==> src/rtl/mem_arbiter.sv <==
// Round-robin arbiter that shares one single-ported, fixed-latency memory among
// NUM_PORTS requesters, with one transaction in flight at a time.
module mem_arbiter #(
    parameter int NUM_PORTS = 2,
    parameter int ADDR_W    = 32,
    parameter int DATA_W    = 32,
    parameter int MEM_LAT   = 1
) (
    input  logic                            clk,
    input  logic                            rst_n,
    input  logic [NUM_PORTS-1:0]            req_valid,
    output logic [NUM_PORTS-1:0]            req_ready,
    input  logic [NUM_PORTS*ADDR_W-1:0]     req_addr,
    input  logic [NUM_PORTS-1:0]            req_wen,
    input  logic [NUM_PORTS*DATA_W-1:0]     req_wdata,
    input  logic [NUM_PORTS*(DATA_W/8)-1:0] req_wstrb,
    output logic [NUM_PORTS-1:0]            resp_valid,
    output logic                            resp_err,
    output logic [DATA_W-1:0]               resp_rdata,
    output logic                            mem_en,
    output logic                            mem_wen,
    output logic [ADDR_W-1:0]               mem_addr,
    output logic [DATA_W-1:0]               mem_wdata,
    output logic [DATA_W/8-1:0]             mem_wstrb,
    input  logic [DATA_W-1:0]               mem_rdata
);

    localparam int STRB_W = DATA_W / 8;
    localparam int PTR_W  = $clog2(NUM_PORTS);
    localparam int CNT_W  = $clog2(MEM_LAT + 1);
    localparam logic [ADDR_W-1:0] ALIGN_MASK = ADDR_W'(STRB_W - 1);

    typedef enum logic [1:0] {IDLE, ISSUE, WAIT, RESP} state_t;

    state_t              state;
    state_t              state_next;
    logic [PTR_W-1:0]    rr_ptr;
    logic [PTR_W-1:0]    grant_idx;
    logic [PTR_W-1:0]    cand;
    logic                grant_found;
    logic                accept;
    logic                sel_misaligned;
    logic [ADDR_W-1:0]   sel_addr;
    logic [CNT_W-1:0]    lat_cnt;
    logic                txn_wen;
    logic                txn_err;
    logic [DATA_W-1:0]   rdata_q;

    // Search starts just after the last winner so every port gets its turn.
    always_comb begin
        grant_found = 1'b0;
        grant_idx   = rr_ptr;
        cand        = '0;
        for (int k = 1; k <= NUM_PORTS; k++) begin
            cand = PTR_W'((int'(rr_ptr) + k) % NUM_PORTS);
            if (!grant_found && req_valid[cand]) begin
                grant_found = 1'b1;
                grant_idx   = cand;
            end
        end
    end

    assign accept         = (state == IDLE) && grant_found;
    assign sel_addr       = req_addr[grant_idx*ADDR_W +: ADDR_W];
    assign sel_misaligned = |(sel_addr & ALIGN_MASK);

    // Gated by rst_n so no requester sees a handshake while reset is held.
    assign req_ready  = (accept && rst_n) ? (NUM_PORTS'(1) << grant_idx) : '0;
    assign resp_valid = (state == RESP) ? (NUM_PORTS'(1) << rr_ptr) : '0;
    assign resp_err   = (state == RESP) && txn_err;
    assign resp_rdata = (state == RESP && !txn_wen && !txn_err) ? rdata_q : '0;

    always_ff @(posedge clk or negedge rst_n) begin
        if (!rst_n) begin
            state <= IDLE;
        end else begin
            state <= state_next;
        end
    end

    always_comb begin
        state_next = state;
        case (state)
            IDLE:    if (accept) state_next = sel_misaligned ? RESP : ISSUE;
            ISSUE:   state_next = WAIT;
            WAIT:    if (lat_cnt == '0) state_next = RESP;
            RESP:    state_next = IDLE;
            default: state_next = IDLE;
        endcase
    end

    // A misaligned request never reaches the memory pins; it only records the error.
    always_ff @(posedge clk or negedge rst_n) begin
        if (!rst_n) begin
            rr_ptr    <= PTR_W'(NUM_PORTS - 1);
            txn_wen   <= 1'b0;
            txn_err   <= 1'b0;
            lat_cnt   <= '0;
            rdata_q   <= '0;
            mem_en    <= 1'b0;
            mem_wen   <= 1'b0;
            mem_addr  <= '0;
            mem_wdata <= '0;
            mem_wstrb <= '0;
        end else begin
            case (state)
                IDLE: begin
                    if (accept) begin
                        rr_ptr  <= grant_idx;
                        txn_wen <= req_wen[grant_idx];
                        txn_err <= sel_misaligned;
                        if (!sel_misaligned) begin
                            mem_en    <= 1'b1;
                            mem_wen   <= req_wen[grant_idx];
                            mem_addr  <= sel_addr;
                            mem_wdata <= req_wdata[grant_idx*DATA_W +: DATA_W];
                            mem_wstrb <= req_wstrb[grant_idx*STRB_W +: STRB_W];
                        end
                    end
                end
                ISSUE: begin
                    mem_en  <= 1'b0;
                    mem_wen <= 1'b0;
                    lat_cnt <= CNT_W'(MEM_LAT - 1);
                end
                WAIT: begin
                    if (lat_cnt == '0) begin
                        rdata_q <= mem_rdata;
                    end else begin
                        lat_cnt <= lat_cnt - CNT_W'(1);
                    end
                end
                default: ;
            endcase
        end
    end

endmodule

==> config.mk <==
export PLATFORM = ihp-sg13g2
export DESIGN_NAME = mem_arbiter
export DESIGN_NICKNAME = d
export VERILOG_FILES = /design/src/rtl/mem_arbiter.sv
export SDC_FILE = /design/constraint.sdc
export NUM_CORES = 1
export LEC_CHECK = 0
export BUFFER_PORTS_ARGS = -buffer_cell sg13g2_buf_1
export CAP_MARGIN = 20
export CORE_MARGIN = 20
export CORE_UTILIZATION = 25
export CTS_BUF_LIST = sg13g2_buf_8
export DETAILED_ROUTE_END_ITERATION = 10
export GPL_TIMING_DRIVEN = 0
export PLACE_DENSITY_LB_ADDON = 0.25
export REMOVE_ABC_BUFFERS = 1
export SETUP_SLACK_MARGIN = 0.05
export SYNTH_ARGS = -nofsm -noshare
export SYNTH_HDL_FRONTEND = slang
export SYNTH_SLANG_ARGS = --single-unit
export TNS_END_PERCENT = 1
==> constraint.sdc <==
create_clock -name clk -period 2.7 [get_ports clk]
set_clock_uncertainty 0.05 [all_clocks]
set_input_delay 0.27 -clock clk [delete_from_list [all_inputs] [get_ports clk]]
set_output_delay 0.27 -clock clk [all_outputs]
set_load 0.02 [all_outputs]
==> metrics, run 1 <==
outcome complete, but fails checks; failing checks max-fanout violations; largest area contributor in the netlist dfrbpq_1; DRT Wirelength 24400 um; Synthesis Warnings 1; register bit total from synthesis 107; Critical Path, Cell by Cell nor2b_2 -> nor2_1 -> buf_1 -> buf_1 -> buf_1 -> buf_1 -> buf_1 -> mux2_1 -> mux2_2; max_slew headroom 88.6%; top post-synthesis cells by area dfrbpq_1 56%, mux2_1 30%, and2_1 3.3%; CTS max path bufs 2; WP data required 2.77 ns; Post-route DRC 0; Static Leak 1610 nW; fmax 490 MHz; final total negative setup slack 0 ns; Metal2 WL 12200 um; CTS clock-pin slew for the worst setup and hold paths 0.04 ns; Yosys top cell area share 56.1%; clk root buf buf_8; DR vias/cell 5.55; # diodes 0; GRT overflow 0; max_cap viols 0; layout cell share with drive strength beyond 1 4.56%; hpwl dp 20600 um; commonest cells in the netlist 155 x mux2_1, 107 x dfrbpq_1, 34 x and2_1; Startpoint Class register; Core Area 36500 sq um; total die area 54400 sq um; P per Cell Area 533 nW/um^2; Initial DRC Count 134; Distinct cells, synth 29; cell area after layout 11800 sq um; Top Ports 281; register area share after synthesis 56.1%; synthesis-to-finish area growth 26.4%; Final min period 2.04 ns; top_reg_cell synth dfrbpq_1; H-tree depth 4; Worst Tran Pin Value 0.286 ns; RSZ-0062 raised after global routing false; nature of the critical path endpoint register; worst-skew pair later-pin latency 0.23 ns; final slew viol count 0; Crit path max-delay family buffers and inverters; Metal3 wire len 12100 um; Slowest-stage cell, CP buf_1; Starting Density 25.6%; Highest Signal Layer Metal4; final setup violation count 0; CTS Buf Count 17; synthesized area 9340 sq um; worst hold slack 0.178 ns; Row Count 50; worst-path fanout max 8; TritonCTS clock tree built; CP arrival 2.11 ns; synthesized area per cell 25.1 sq um; Final Util 32.3%; drt pass-1 iters 4; max-fanout violation count 1; most common cell in the netlist mux2_1; gpl congestion 0.609; fin crit share 75.5%; most used cell, CP buf_1; Hold Fails Final Rpt 0; hold-fix buffers at CTS 0; Metal4 routed WL 74 um; worst vdd ir 0.00783 V; Tap Cells 0; Final #Nets 873; largest net degree at the start of global routing 17; worst path bufs/invs 5; Post-CTS Resized 0; Total Power 6.29 mW; Post-CTS Setup Inserts 0; vias in the first global route 4450; port buffer count 280; Overall Global Routing Usage 5.92%; HP Class input port to register; WL/cell 34.8 um; critical path type register to register; Syn Inst Count 372; Antenna Violating Nets Remaining 0; DR vias 3897; first-pass GRT wire length 35300 um; Sink Count 107; Die Y-Extent 233 um; antenna violations before repair 0; DP Area 11400 sq um; Max stage delay on crit path 0.25 ns; chip width 233 um
[final timing paths]
| kind | cells past startpoint | from | slack (ns) | end |
|---|---|---|---|---|
| max reg2reg | 9 | rr_ptr | 0.66 | mem_addr[10] |
| max | 9 | rr_ptr | 0.66 | mem_addr[10] |
| min | 2 | mem_rdata[31] | 0.18 | rdata_q[31] |
| max in group asynchronous | 5 | rst_n | 1.50 | mem_wdata[0] |
| min in group asynchronous | 3 | rst_n | 0.54 | mem_wdata[3] |
| min reg2reg | 1 | mem_addr[0] | 0.23 | mem_addr[0] |
[worst reg2reg max path, stage by stage (launching register included)]
cell and delay (ns):
dfrbpq_1 0.22, nor2b_2 0.14, nor2_1 0.06, buf_1 0.13, buf_1 0.22, buf_1 0.25
buf_1 0.24, buf_1 0.25, mux2_1 0.23, mux2_2 0.13
[kinds of logic after synthesis]
family	share of synthesized area, %
flip-flops	56.1
multiplexers	32.0
AO/OA/AOI/OAI	1.50
AND/OR/NAND/NOR	5.97
buffers and inverters	4.35
[final cells by class]
cell class	count	area, sq um
multi-input cells	236	3690
inverters	4	21.8
clock buffers	17	401
clock inverters	5	27.2
flip-flops and latches	107	5240
fillers	2364	24700
repair buffers	333	2420
[stage by stage]
step | setup slack (ns) | instances
6_report | 0.661 | 702
5_1_grt | 0.468 | 702
4_1_cts | 0.627 | 702
3_5_place_dp | 0.524 | 680
3_3_place_gp | -1.33 | 627
2_1_floorplan | -0.503 | 347
[cell usage in the layout, fill, tap and decap left out, drive strengths merged, types with 3 or more instances in the layout]
cell type	n
dfrbpq	107
nor2b	5
nand3b	3
and2	34
mux2	164
a21oi	5
o21ai	3
inv	9
nor2	8
buf	350
[flip-flops by register name, indices dropped and copies added, names as in the netlist]
signal	count
mem_wen	1
mem_wdata	32
rdata_q	32
mem_wstrb	4
txn_err	1
rr_ptr	1
txn_wen	1
state	2
mem_en	1
mem_addr	32
[power breakdown]
group          switching (mW)  internal, mW
Clock                   0.396         0.465
Combinational            1.00         0.999
Sequential              0.238          3.19
Total                    1.63          4.65
[routing by layer]
metal | vias to the layer above | track usage, %
Metal5 | - | 0
Metal1 | 2058 | -
Metal4 | 0 | 0
Metal3 | 12 | 10.3
Metal2 | 1827 | 13.7
Note: power is estimated with default switching activity, not from simulation.
==> run 2: changes to the inputs <==
- clock period: 2.7 -> 1.8 ns (I/O delays scaled with it)
==> metrics, run 2 (synthesis results as in run 1) <==
Critical Path, Cell by Cell nor2b_2 -> nor2_1 -> buf_1 -> buf_4 -> buf_4 -> buf_2 -> buf_2 -> mux2_1 -> mux2_2; WL/cell 34.9 um (about the same); commonest non-fill, non-tap cells in the layout 315 x buf_1, 155 x mux2_1, 107 x dfrbpq_1; Crit path max-delay family buffers and inverters; TritonCTS clock tree built; Static Leak 1610 nW (about the same); worst hold slack 0.0876 ns (-0.0900 ns); worst-path fanout max 8 (unchanged); nature of the critical path endpoint register; Final Util 32.5% (+0.13 points); first-pass GRT wire length 35300 um (about the same); CTS Buf Count 17 (unchanged); port buffer count 280 (unchanged); GRT overflow 0 (unchanged); synthesis-to-finish area growth 26.9%; worst hold stages 2 (unchanged); H-tree depth 4 (unchanged); Sequential Area 5240 sq um (unchanged); HP Class input port to register; final slew viol count 0 (unchanged); Top Ports 281 (unchanged); Row Count 50 (unchanged); final setup violation count 0 (unchanged); CTS max path bufs 2 (unchanged); Max stage delay on crit path 0.22 ns (-0.03 ns); Die Y-Extent 233 um (unchanged); FILL cells 2348 (-0.68%); drt pass-1 iters 4 (unchanged); largest registers mem_addr (32), mem_wdata (32), rdata_q (32); Post-Layout Cell Count 702 (unchanged); most common cell after layout, fill and taps aside buf_1; Final min period 1.67 ns (-0.366 ns); Antenna Violating Nets Remaining 0 (unchanged); failing checks max-fanout violations; worst path bufs/invs 5 (unchanged); DR vias/cell 5.56 (+0.23%); Placed Instances 680 (unchanged); Slowest-stage cell, CP dfrbpq_1; critical path type register to register; Core Area 36500 sq um (unchanged); P per Cell Area 800 nW/um^2 (+50%); layout cell share with drive strength beyond 1 7.26% (+2.7 points); Startpoint Class register; worst-skew pair later-pin latency 0.23 ns (about the same); worst slack, placed -0.286 ns (-0.810 ns); Worst Tran Pin Value 0.282 ns (-0.00405 ns); # diodes 0 (unchanged); CP arrival 1.74 ns (-0.37 ns); max_slew headroom 88.8% (+0.16 points); DR vias 3906 (+0.23%); Tap Cells 0 (unchanged); area of the multi-input gates 3690 sq um (about the same); fmax 598 MHz (+22%); max_cap viols 0 (unchanged); clk root buf buf_8; Total Power 9.47 mW (+51%); Initial DRC Count 120 (-10%); WP data required 1.87 ns (-0.90 ns); Post-route DRC 0 (unchanged); Final #Nets 873 (unchanged); chip width 233 um (unchanged); CTS clock-pin slew for the worst setup and hold paths 0.04 ns (about the same); gpl congestion 0.609 (unchanged); largest net degree at the start of global routing 17 (unchanged); Starting Density 25.6% (unchanged); fin worst setup slack 0.127 ns (-0.534 ns); Hold Fails Final Rpt 0 (unchanged); fin crit share 93.0% (+17 points); hpwl dp 20600 um (unchanged); Worst path depth 9 (unchanged); antenna violations before repair 0 (unchanged); worst vdd ir 0.0117 V (+50%); DRT Wirelength 24500 um (about the same); total die area 54400 sq um (unchanged); vias in the first global route 4444 (-0.13%); outcome complete, but fails checks; cell count of the worst reg-to-reg path 9 (unchanged); Sink Count 107 (unchanged); RSZ-0062 raised after global routing true; max-fanout violation count 1 (unchanged); Overall Global Routing Usage 5.92% (about the same)
==> run 2: changes by cell type in the layout (fill, tap and decap cells not counted) <==
cell	delta
nand2_1	-1
buf_2	+16
nand2_2	+1
buf_1	-18
buf_4	+2
==> run 2: routing by layer <==
metal / GRT usage, % / vias to the layer above / routed length, um
Metal5: 0 / - / 0
Metal3: 10.3 / 16 / 12200
Metal4: 0 / 0 / 58
Metal1: - / 2056 / -
Metal2: 13.7 / 1834 / 12200
==> run 2: final cells by class <==
cell class / instances / area share [%]
Sequential cell: 107 / 44.3
Multi-Input combinational cell: 236 / 31.2
Clock buffer: 17 / 3.39
Clock inverter: 5 / 0.230
Timing Repair Buffer: 333 / 20.8
Inverter: 4 / 0.184
==> run 2: metrics by stage <==
step / cell area, sq um / TNS, ns
final: 11800 / 0
after global routing: 11800 / 0
after CTS: 11800 / 0
after detailed placement: 11400 / -5.55
after global placement: 11000 / -297.35
after floorplan: 8950 / -85.44
==> run 2: power by group <==
group / switching (mW) / internal (mW)
Clock: 0.593 / 0.698
Combinational: 1.51 / 1.52
Sequential: 0.360 / 4.79
==> run 2: path summary, 6_finish.rpt <==
path,start,end,slack (ns)
min in group asynchronous,rst_n,mem_wdata[3],0.39
max,rr_ptr,mem_addr[10],0.13
min reg2reg,mem_addr[1],mem_addr[1],0.23
max in group asynchronous,rst_n,mem_wdata[0],0.75
max reg2reg,rr_ptr,mem_addr[10],0.13
min,mem_rdata[31],rdata_q[31],0.09
==> run 2: repair_timing <==
item | in CTS | in global routing
endpoints found under the setup margin | 59 | 60
setup buffers | 0 | 1
hold buffers | 0 | 0
resized for setup | 12 | 9
pin swaps | 0 | 1
